===== config.mk =====
export PLATFORM = ihp-sg13g2
export DESIGN_NAME = pipeline_stall_controller
export DESIGN_NICKNAME = d
export VERILOG_FILES = /design/src/rtl/pipeline_stall_controller.sv
export SDC_FILE = /design/constraint.sdc
export NUM_CORES = 1
export LEC_CHECK = 0
export BUFFER_PORTS_ARGS = -buffer_cell sg13g2_buf_2
export CORE_MARGIN = 20
export CORE_UTILIZATION = 52
export CTS_CLUSTER_DIAMETER = 60
export DETAILED_ROUTE_END_ITERATION = 8
export PLACE_DENSITY = 0.76
export RECOVER_POWER = 25
export SYNTH_ARGS = -nofsm -noshare
export SYNTH_HDL_FRONTEND = slang
export SYNTH_SLANG_ARGS = --single-unit

===== constraint.sdc =====
create_clock -name clk -period 4.09 [get_ports clk]
set_input_delay 0.2045 -clock clk [delete_from_list [all_inputs] [get_ports clk]]
set_output_delay 0.2045 -clock clk [all_outputs]
set_load 0.005 [all_outputs]

===== src/rtl/pipeline_stall_controller.sv =====
// Hazard/stall controller for a 5-stage pipeline: memory-wait stalls, mispredict
// flushes, load-use bubbles, halting, dmem timeout and a saturating stall counter.
module pipeline_stall_controller #(
    parameter int TIMEOUT_CYCLES = 255,
    parameter int CNT_WIDTH      = 32
) (
    input  logic                 clk,
    input  logic                 reset,
    input  logic                 load_use_hazard,
    input  logic                 mispredict,
    input  logic                 mem_access,
    input  logic                 dmem_ready,
    input  logic                 halt_req,
    output logic                 pc_write,
    output logic                 if_id_write,
    output logic                 id_ex_write,
    output logic                 ex_mem_write,
    output logic                 if_id_flush,
    output logic                 id_ex_bubble,
    output logic                 mem_wb_bubble,
    output logic                 dmem_req,
    output logic                 is_halted,
    output logic                 mem_timeout,
    output logic [CNT_WIDTH-1:0] stall_count
);

    localparam int WAIT_W = (TIMEOUT_CYCLES < 2) ? 1 : $clog2(TIMEOUT_CYCLES + 1);
    // The MEM_WAIT cycle that would bring the count up to TIMEOUT_CYCLES.
    localparam logic [WAIT_W-1:0] WAIT_LAST = WAIT_W'(TIMEOUT_CYCLES - 1);

    typedef enum logic [1:0] {
        RUN      = 2'd0,
        MEM_WAIT = 2'd1,
        HALT     = 2'd2
    } state_t;

    state_t                 state_reg;
    state_t                 state_next;
    logic [WAIT_W-1:0]      wait_cnt_reg;
    logic [CNT_WIDTH-1:0]   stall_count_reg;
    logic                   mem_timeout_reg;
    logic                   is_halted_reg;
    logic                   mem_stall;
    logic                   timeout_hit;

    always_comb begin
        state_next    = state_reg;
        mem_stall     = 1'b0;
        timeout_hit   = 1'b0;
        pc_write      = 1'b1;
        if_id_write   = 1'b1;
        id_ex_write   = 1'b1;
        ex_mem_write  = 1'b1;
        if_id_flush   = 1'b0;
        id_ex_bubble  = 1'b0;
        mem_wb_bubble = 1'b0;
        dmem_req      = 1'b0;

        case (state_reg)
            RUN: begin
                dmem_req  = mem_access;
                mem_stall = mem_access && !dmem_ready;
                if (mem_stall)
                    state_next = MEM_WAIT;
            end
            MEM_WAIT: begin
                dmem_req  = 1'b1;
                mem_stall = !dmem_ready;
                if (dmem_ready) begin
                    state_next = RUN;
                end else if (wait_cnt_reg == WAIT_LAST) begin
                    timeout_hit = 1'b1;
                    state_next  = HALT;
                end
            end
            default: begin
                pc_write     = 1'b0;
                if_id_write  = 1'b0;
                id_ex_write  = 1'b0;
                ex_mem_write = 1'b0;
            end
        endcase

        // Priority: memory stall, then mispredict, then load-use.
        if (state_reg != HALT) begin
            if (mem_stall) begin
                pc_write      = 1'b0;
                if_id_write   = 1'b0;
                id_ex_write   = 1'b0;
                ex_mem_write  = 1'b0;
                mem_wb_bubble = 1'b1;
            end else if (mispredict) begin
                if_id_flush  = 1'b1;
                id_ex_bubble = 1'b1;
            end else if (load_use_hazard) begin
                pc_write     = 1'b0;
                if_id_write  = 1'b0;
                id_ex_bubble = 1'b1;
            end
            if (halt_req)
                state_next = HALT;
        end

        // Outputs are forced to a quiet, free-running pattern while reset is held.
        if (reset) begin
            pc_write      = 1'b1;
            if_id_write   = 1'b1;
            id_ex_write   = 1'b1;
            ex_mem_write  = 1'b1;
            if_id_flush   = 1'b0;
            id_ex_bubble  = 1'b0;
            mem_wb_bubble = 1'b0;
            dmem_req      = 1'b0;
        end
    end

    always_ff @(posedge clk) begin
        if (reset) begin
            state_reg       <= RUN;
            wait_cnt_reg    <= '0;
            stall_count_reg <= '0;
            mem_timeout_reg <= 1'b0;
            is_halted_reg   <= 1'b0;
        end else begin
            state_reg     <= state_next;
            is_halted_reg <= (state_next == HALT);
            if (timeout_hit)
                mem_timeout_reg <= 1'b1;
            // Zero on every entry to MEM_WAIT, count while staying there.
            if (state_reg == MEM_WAIT && state_next == MEM_WAIT)
                wait_cnt_reg <= wait_cnt_reg + 1'b1;
            else
                wait_cnt_reg <= '0;
            if (state_reg != HALT && !pc_write && stall_count_reg != '1)
                stall_count_reg <= stall_count_reg + 1'b1;
        end
    end

    assign is_halted   = is_halted_reg;
    assign mem_timeout = mem_timeout_reg;
    assign stall_count = stall_count_reg;

endmodule

==> impl_results.md, run 1 <==
- Vias in the first global route: 2235
- Fin Hold WS: 0.140 ns
- Synth area leaders: dfrbpq_1 47%, nor2_1 6.5%, mux2_1 6.3%
- DR WL/cell: 21.1 µm
- Die X: 134 µm
- # Taps: 0
- Iteration-0 DRC Markers: 134
- Area share of and/or/nand/nor cells after synthesis: 32.2%
- Syn_area_per_cell: 15.7 µm²
- Worst r2r dst: stall_count[16]
- Via density: 5.63
- CP Launch Type: flop
- Status: finished, final reports clean
- Post-DP Area: 0.00529 mm²
- Worst-path clk slew: 0.05 ns
- Post-cts resize count: 0
- Endpoint class of the critical path: flop
- Worst skew pair latency: 0.23 ns
- Starting Density: 53.9%
- CORE AREA: 0.00849 mm²
- Layout area overhead: 18.0%
- Total GRT Usage: 6.56%
- Crit path time final: 1.63 ns
- Full die area: 0.0179 mm²
- Hold Fails Final Rpt: 0
- Seq/Total Area, Yosys: 47.1%
- H-tree levels: 3
- Clock Tree Buf Depth: 2
- Via count: 2208
- Cts bufs inserted: 9
- Synthesized instance count: 291
- Synthesis warning total: 1
- Post-layout instance area: 0.00540 mm²
- Max IR drop VDD: 1.07 mV
- TritonCTS Sinks: 44
- Die height: 134 µm
- Gpl congestion: 0.504
- Post-synthesis compound-gate area fraction: 7.13%
- Max-fanout violation count: 0
- Number of remaining DRC errors: 0
- Relative slew margins: 83.2%
- Largest family of logic cells by synthesized area: simple AND/OR/NAND/NOR gates
- Post-DRT Antenna Nets: 0
- Reg2reg start: stall_count[2]
- Most frequent cells in the layout: 44 x dfrbpq_1, 44 x tiehi, 41 x nor2_1, 33 x buf_1, 27 x buf_2
- Max cap viols: 0
- Ratio of cells with drive above 1 in the final layout: 10.5%
- Setup Viol. Count Final: 0
- Seq cells post-synth: 44
- First-pass iteration count of the detailed router: 4
- Worst Reg2Reg Path Length in Cells: 6
- Grt total ovfl: 0
- Clock Tree Root: buf_4
- Row cnt: 24
- Diodes inserted: 0
- Hold path depth: 2
- TritonCTS clock tree: built
- First-pass GRT wire length: 13.2 mm
- Hold Path End: stall_count[0]
- Xor and xnor area share after synthesis: 2.22%
- Final Skew: 0.00616 ns
- Post-synth top area cell: dfrbpq_1
- Fmax: 0.614 GHz
- PortBufs: 48
- CP max FO: 8
- P_leak: 0.209 µW
- Post-synth top area share: 47.1%
- Count of cell types in the netlist: 32
- Final setup TNS: 0 ns
- R2R setup slack: 2.46 ns
- WP data arrival: 1.74 ns
- WL final: 8.26 mm
- Min-delay src: reset
- Max reg flops: 32
- Mapped Area: 0.00458 mm²
- IO Pins: 49
- Largest net degree at the start of global routing: 9
- Top FF cell, synth: dfrbpq_1
- Final layout net count: 397
- Hold WC Path Type: primary input to flop
- Mux cell area share after synthesis: 6.34%
- Initial antenna violation count: 0
- DP HPWL: 6.45 mm
- Post-CTS setup buffer count: 0
- Hold_buf cts: 0
- Slew Limit Fails: 0
- Fin crit share: 39.8%
- Worst Path Required: 4.20 ns
- Actual slew at the worst max-slew pin: 0.420 ns
- P per Cell Area: 148 mW/mm²
- CP Class: flop to flop
- RSZ-0062 raised after global routing: no
==> kinds of logic after synthesis <==
kind of cell,after synthesis
AND/OR/NAND/NOR,156
XOR/XNOR,7
AO/OA/AOI/OAI,34
other,1
buffers and inverters,33
multiplexers,16
flip-flops,44
==> synthesized netlist by cell type, types with 2 or more instances <==
cell type and n:
buf_4 2, nor3_1 9, or3_1 5, buf_1 12
a221oi_1 2, xor2_1 4, a21o_1 2, nor4_1 10
nand3b_1 3, and4_1 4, or3_2 2, o21ai_1 15
dfrbpq_1 44, a21oi_1 15, or4_1 4, or2_1 3
xnor2_1 3, nand2b_1 3, and3_1 4, nor2b_1 15
mux2_1 16, and2_1 8, nand2_1 18, nand4_1 12
inv_1 18, nor2_1 41, nand3_1 12
==> critical path, cell delays in order, from the launching register on <==
cell and delay, ns:
dfrbpq_1 0.22, nand4_1 0.19, or4_1 0.34, or3_2 0.22
buf_1 0.14, nor4_1 0.20, mux2_1 0.21
==> report_power, final <==
part	internal (µW)	switching (µW)
Sequential	583	1.41
Clock	83.9	99.0
Combinational	11.7	21.9
Total	679	122
==> metal layers <==
| layer | part of all wire [%] | GRT usage, % | wire length (µm) |
|---|---|---|---|
| Metal5 | 0 | 0 | 0 |
| Metal3 | 44 | 10.0 | 3620 |
| Metal2 | 55 | 17.1 | 4510 |
| Metal4 | 1.5 | 0 | 121 |
==> how the worst max path moves through the flow <==
stage,startpoint,end,slack (ns),cells after the start
finish,stall_count[2],stall_count[16],2.46,6
global route,stall_count[12],stall_count[11],2.31,6
CTS,state_reg[0],if_id_write,2.45,5
detailed placement,stall_count[2],stall_count[16],2.48,6
global placement,stall_count[2],stall_count[16],2.51,6
floorplan,stall_count[2],stall_count[15],2.71,7
==> final cells by class <==
cell class	instances	area, µm²
fill	472	3090
multi-input combinational	213	2190
sequential	44	2160
timing repair buffer	60	484
tie	44	319
clock buffer	9	131
inverter	18	98.0
clock inverter	4	21.8
==> metrics by stage <==
| step | total power [µW] | util, % | cells | worst slack, ns |
|---|---|---|---|---|
| final | 802 | 63.6 | 392 | 2.46 |
| after global routing | 827 | 63.6 | 392 | 2.31 |
| after CTS | 808 | 64.1 | 392 | 2.45 |
| after detailed placement | 626 | 62.3 | 379 | 2.48 |
| after global placement | 625 | 62.3 | 379 | 2.51 |
| after floorplan | 613 | - | 334 | 2.71 |
Note: power is estimated with default switching activity, not from simulation.
==> run 2: changes to the inputs <==
Settings changed: ABC_AREA set to 1, PLACE_DENSITY 0.76 to 0.77.
Clock period 4.09 ns to 1.55 ns, I/O delays scaled along.
==> run 2 against run 1 <==
  * The run now ends with negative setup slack unresolved
  * Hold slack lost 0.077 ns
  * Power grew to 2.7 times the previous value
  * Wire length grew 4.6%
  * Sequential power grew to 2.6 times the previous value
  * Global-route usage grew 0.49 points
==> impl_results.md, run 2 <==
- Vias in the first global route: 2339
- Total GRT Usage: 7.05%
- Synth area leaders: dfrbpq_1 51%, nand2_1 9.9%, nor2_1 6.8%
- Power, Total: 2140 µW
- Crit path time final: 1.77 ns
- Largest net degree at the start of global routing: 9
- # Taps: 0
- IO Pins: 49
- Hold_buf cts: 0
- Iteration-0 DRC Markers: 115
- WL final: 8.64 mm
- Seq cells post-synth: 44
- Ratio of cells with drive above 1 in the final layout: 18.0%
- Post-synth top area cell: dfrbpq_1
- Relative slew margins: 91.2%
- Filler cell count: 385
- P_leak: 0.153 µW
- Worst-path clk slew: 0.04 ns
- TritonCTS clock tree: built
- H-tree levels: 3
- Via density: 5.00
- Final setup margin: -0.221 ns
- Status: finished with violations
- Synthesized instance count: 307
- Via count: 2367
- RSZ-0062 raised after global routing: yes
- Most frequent cells in the layout: 72 x buf_1, 53 x nand2_1, 52 x inv_1, 44 x dfrbpq_1, 44 x tiehi
- Count of cell types in the netlist: 23
- First-pass GRT wire length: 13.7 mm
- Hold Fails Final Rpt: 0
- Die height: 131 µm
- Fin crit share: 114%
- Starting Density: 54.3%
- WP data arrival: 1.88 ns
- Final Skew: 0.00684 ns
- Clock Tree Buf Depth: 2
- Max-fanout violation count: 0
- Syn_area_per_cell: 13.9 µm²
- Gpl congestion: 0.549
- CP Class: flop to flop
- Row cnt: 23
- PortBufs: 48
- P per Cell Area: 370 mW/mm²
- Endpoint class of the critical path: flop
- CP Launch Type: flop
- Setup Viol. Count Final: 32
- GR Layer Usage Metal3: 10.6%
- Clock Tree Root: buf_4
- Number of remaining DRC errors: 0
- Mapped Area: 0.00426 mm²
- CP max FO: 8
- Max IR drop VDD: 3.49 mV
- Dpl cells: 439
- Metal2 Use GR: 18.6%
- Synth top cells by count: 58 x nand2_1, 48 x inv_1, 44 x dfrbpq_1
- Most Crowded Layer GR: Metal2
- Fmax: 0.565 GHz
- Cts bufs inserted: 9
- Max cap viols: 0
- Post-DRT Antenna Nets: 0
- Layout area overhead: 35.5%
- Initial antenna violation count: 0
- TritonCTS Sinks: 44
- Hold WC Path Type: primary input to flop
- Max reg flops: 32
- Synthesis warning total: 1
- Grt total ovfl: 0
- Grt Metal4 use: 0%
- Final layout net count: 478
- Diodes inserted: 0
- Cell with the most instances after synthesis: nand2_1
- Most common cell after layout, fill and taps aside: buf_1
- Worst skew pair latency: 0.23 ns
- Seq/Total Area, Yosys: 50.6%
- Top FF cell, synth: dfrbpq_1
- Worst Path Required: 1.66 ns
- Actual slew at the worst max-slew pin: 0.221 ns
- CORE AREA: 0.00785 mm²
- First-pass iteration count of the detailed router: 4
- Full die area: 0.0170 mm²
- Slew Limit Fails: 0
- Post-synth top area share: 50.6%
- Failing checks: negative setup slack
- DP HPWL: 6.57 mm
- Post-Layout Cell Count: 473
- DR WL/cell: 18.3 µm
- Die X: 131 µm
[run 2: cell types whose count changed after synthesis, moves of 5 or more]
cell / change
nor3_1: +11
or3_1: -5
nor2b_1: -9
and2_1: -6
nand2_1: +40
o21ai_1: -6
inv_1: +30
nor4_1: -8
a21oi_1: +12
buf_1: -6
mux2_1: -16
[run 2: per-stage QoR]
stage | worst slack [ns] | cell area, µm² | util [%] | hold WS (ns) | TNS [ns]
after global routing | -0.340 | 5780 | 73.7 | 0.0535 | -9.20
final | -0.221 | 5780 | 73.7 | 0.0629 | -5.16
after floorplan | -0.00120 | 4580 | - | 0.141 | -0.00120
after CTS | -0.141 | 5700 | 72.7 | 0.0531 | -3.51
after global placement | -0.0520 | 5350 | 68.2 | 0.274 | -0.417
after detailed placement | -0.180 | 5350 | 68.2 | 0.280 | -3.39
[run 2: power by group]
part	internal (µW)	total (µW)	switching, µW
clock network	221	474	253
registers	1540	1540	2.63
logic	51.6	125	72.9
total	1810	2140	329
[run 2: timing repair]
item                                    CTS  global route
setup buffers                            17             5
endpoints found under the setup margin   31            32
resized for setup                        16            14
pin swaps                                13             9
[run 2: final timing paths]
check	end	cells after the start	slack (ns)	startpoint
setup / recovery	stall_count[8]	15	-0.22	stall_count[1]
hold / removal	state_reg[0]	3	0.06	halt_req
setup reg to reg	stall_count[8]	15	-0.22	stall_count[1]
hold reg to reg	wait_cnt_reg[0]	1	0.29	wait_cnt_reg[0]
[run 2: cells by family (layout without fill, tap and decap cells)]
group	after synthesis	count (layout)	share of synthesized area, %
other cells	1	44	0.170
flops	44	44	50.6
compound gates	36	36	7.66
buf+inv	56	179	7.57
simple gates	165	165	32.3
xor+xnor	5	5	1.70
[run 2: cell type report]
cell class	count	area, µm²	area share, %
Multi-Input combinational cell	206	1890	32.7
Sequential cell	44	2160	37.3
Inverter	48	261	4.52
Tie cell	44	319	5.53
Clock buffer	9	131	2.26
Timing Repair Buffer	118	1000	17.3
Clock inverter	4	21.8	0.377
[run 2: critical path, stage by stage, from the launching register on]
cell,delay (ns)
dfrbpq_1,0.19
buf_2,0.08
nand2_2,0.06
nor2b_2,0.07
nand4_1,0.15
nor3_2,0.11
buf_1,0.10
nand3_1,0.09
nor3_2,0.10
nand3_1,0.15
nor3_2,0.15
nor2b_2,0.08
buf_4,0.11
buf_4,0.09
a21oi_1,0.07
nor2_1,0.04
[run 2: routing by layer]
metal	routed length (µm)	part of all wire (%)	vias up
Metal1	-	-	1298
Metal2	4520	52	1006
Metal3	3730	43	63
Metal4	383	4.4	0
Metal5	0	0	-
==> run 3: changes to the inputs <==
Settings changed: CELL_PAD_IN_SITES_DETAIL_PLACEMENT set to 1, CELL_PAD_IN_SITES_GLOBAL_PLACEMENT set to 1, CORE_UTILIZATION 52 to 43, PLACE_DENSITY 0.77 to not set, PLACE_DENSITY_LB_ADDON set to 0.1.
==> run 3 against run 2 <==
  * Clock skew up 0.0043 ns
  * Sequential share of layout area down 3.6 points
  * Global-route usage grew 2.7 points
  * Wire length up 78%
  * Clock power is 12% higher
  * Largest cell class unchanged
  * The flow still finishes with violations (negative setup slack)
  * Flip-flop and latch count is the same
  * Final area up 11%
  * Critical path depth down 1
  * Hold slack improved by 0.012 ns
  * Power up 4.6%
==> impl_results.md, run 3 (synthesized netlist as in run 2, its figures left out) <==
- Hold WC Path Type: primary input to flop
- Max-fanout violation count: 0
- Final layout net count: 519
- RSZ-0062 raised after global routing: yes
- Fin crit share: 122%
- TritonCTS clock tree: built
- Via density: 5.74
- Int Pwr: 1830 µW
- Post-Layout Cell Count: 514
- CP max FO: 8
- Cts bufs inserted: 9
- Reg2reg start: stall_count[0]
- First-pass iteration count of the detailed router: 4
- CP startpoint: stall_count[0]
- Clock share of power: 23.8%
- PortBufs: 48
- P_leak: 0.156 µW
- DP HPWL: 7.84 mm
- Number of remaining DRC errors: 0
- Total GRT Usage: 9.77%
- First-pass GRT wire length: 21.1 mm
- Status: finished with violations
- Slowest cell delay on critical path: 0.21 ns
- CP Class: flop to flop
- WP data arrival: 2.00 ns
- Die height: 140 µm
- Actual slew at the worst max-slew pin: 0.250 ns
- Post-layout instance area: 0.00641 mm²
- Max IR drop VDD: 6.43 mV
- Comb pwr share: 7.4%
- P per Cell Area: 349 mW/mm²
- Row cnt: 25
- Post-DRT Antenna Nets: 0
- Worst-path clk slew: 0.06 ns
- Max cap viols: 0
- CP max stage cell: dfrbpq_2
- Initial antenna violation count: 0
- Crit-path most repeated cell: nand4_1
- Vias in the first global route: 2976
- Fmax: 0.527 GHz
- Die X: 140 µm
- Diodes inserted: 0
- IO Pins: 49
- Grt total ovfl: 0
- Layout area overhead: 50.4%
- P_sw: 410 µW
- Worst Path Required: 1.65 ns
- Dpl cells: 444
- Hold Fails Final Rpt: 0
- Setup Viol. Count Final: 32
- Failing checks: negative setup slack
- DR WL/cell: 29.9 µm
- Max reg flops: 32
- CORE AREA: 0.00939 mm²
- Proportion of power drawn by flip-flops and latches: 68.8%
- Endpoint class of the critical path: flop
- Slew Limit Fails: 0
- Ratio of cells with drive above 1 in the final layout: 29.0%
- WL final: 15.4 mm
- TritonCTS Sinks: 44
- Gpl congestion: 0.526
- Clock Tree Buf Depth: 2
- Starting Density: 45.4%
- Worst skew pair latency: 0.24 ns
- Final Skew: 0.0111 ns
- Hold_buf cts: 0
- Most frequent cells in the layout: 94 x buf_1, 55 x buf_2, 51 x inv_1, 44 x tiehi, 41 x dfrbpq_1
- Most common cell after layout, fill and taps aside: buf_1
- Post-place setup slack: -0.217 ns
- Net Sw Frac: 18.3%
- Final setup margin: -0.347 ns
- H-tree levels: 3
- Min-delay src: halt_req
- Clock Tree Root: buf_4
- Via count: 2951
- Crit path time final: 1.90 ns
- Critical path, cell by cell: buf_2 -> nand2_2 -> nor2b_2 -> nand4_1 -> nor3_2 -> buf_2 -> nand4_1 -> nor3_2 -> nand4_1 -> buf_4 -> nand2_2 -> buf_8 -> o21ai_1 -> nor2_1
- CP Launch Type: flop
- Post-DP Area: 0.00539 mm²
- Relative slew margins: 90.0%
- Iteration-0 DRC Markers: 207
- Full die area: 0.0195 mm²
- # Taps: 0
- Largest net degree at the start of global routing: 9
-- run 3: cell count changes in the layout (fill, tap and decap cells not counted), sizes merged --
cell  change
buf      +41
-- run 3: power groups by stage --
stage / clock, µW / combinational [µW] / sequential [µW]
detailed placement: 0 / 113 / 1560
global placement: 0 / 108 / 1560
finish: 532 / 165 / 1540
global route: 576 / 178 / 1540
floorplan: 0 / 59.6 / 1560
CTS: 498 / 137 / 1540
-- run 3: metal layers --
layer   share of wire (%)  vias to the layer above  wire length [µm]  global-route usage [%]
Metal5               0.42                        -                64                       0
Metal2                 53                     1437              8170                    27.7
Metal1                  -                     1379                 -                       -
Metal3                 39                      131              5970                    12.9
Metal4                7.7                        4              1180                   0.551
-- run 3: repair_timing --
action | in CTS | in global routing
setup buffers | 61 | 4
endpoints found under the hold margin | 0 | 0
gates resized for setup | 42 | 44
cloned | 0 | 0
endpoints found under the setup margin | 31 | 33
pin swaps | 26 | 21
-- run 3: final timing paths --
check,endpoint,slack (ns),cells past startpoint
max,stall_count[8],-0.35,14
min,state_reg[0],0.08,3
max reg2reg,stall_count[8],-0.35,14
min reg2reg,wait_cnt_reg[0],0.29,1
-- run 3: area by class of cell --
cell class,instances,area (µm²)
clock buffers,9,131
clock inverters,4,21.8
fillers,676,2980
inverters,48,263
multi-input cells,206,2060
flip-flops and latches,44,2160
tie cells,44,319
repair buffers,159,1450
-- run 3: metrics by stage --
stage | utilization, % | hold slack (ns) | setup TNS [ns] | total power, µW
detailed placement | 57.4 | 0.280 | -4.38 | 1670
floorplan | - | 0.141 | -0.00120 | 1620
finish | 68.3 | 0.0752 | -8.59 | 2240
CTS | 65.9 | 0.0565 | -2.29 | 2180
global placement | 57.4 | 0.277 | -0.403 | 1670
global route | 68.3 | 0.0620 | -11.47 | 2290
-- run 3: worst max-delay path: cells and delay by family, from the launching register on --
kind            cells  cell delay, ns
compound gates      1            0.10
buf+inv             4            0.43
flops               1            0.21
simple gates        9            1.01
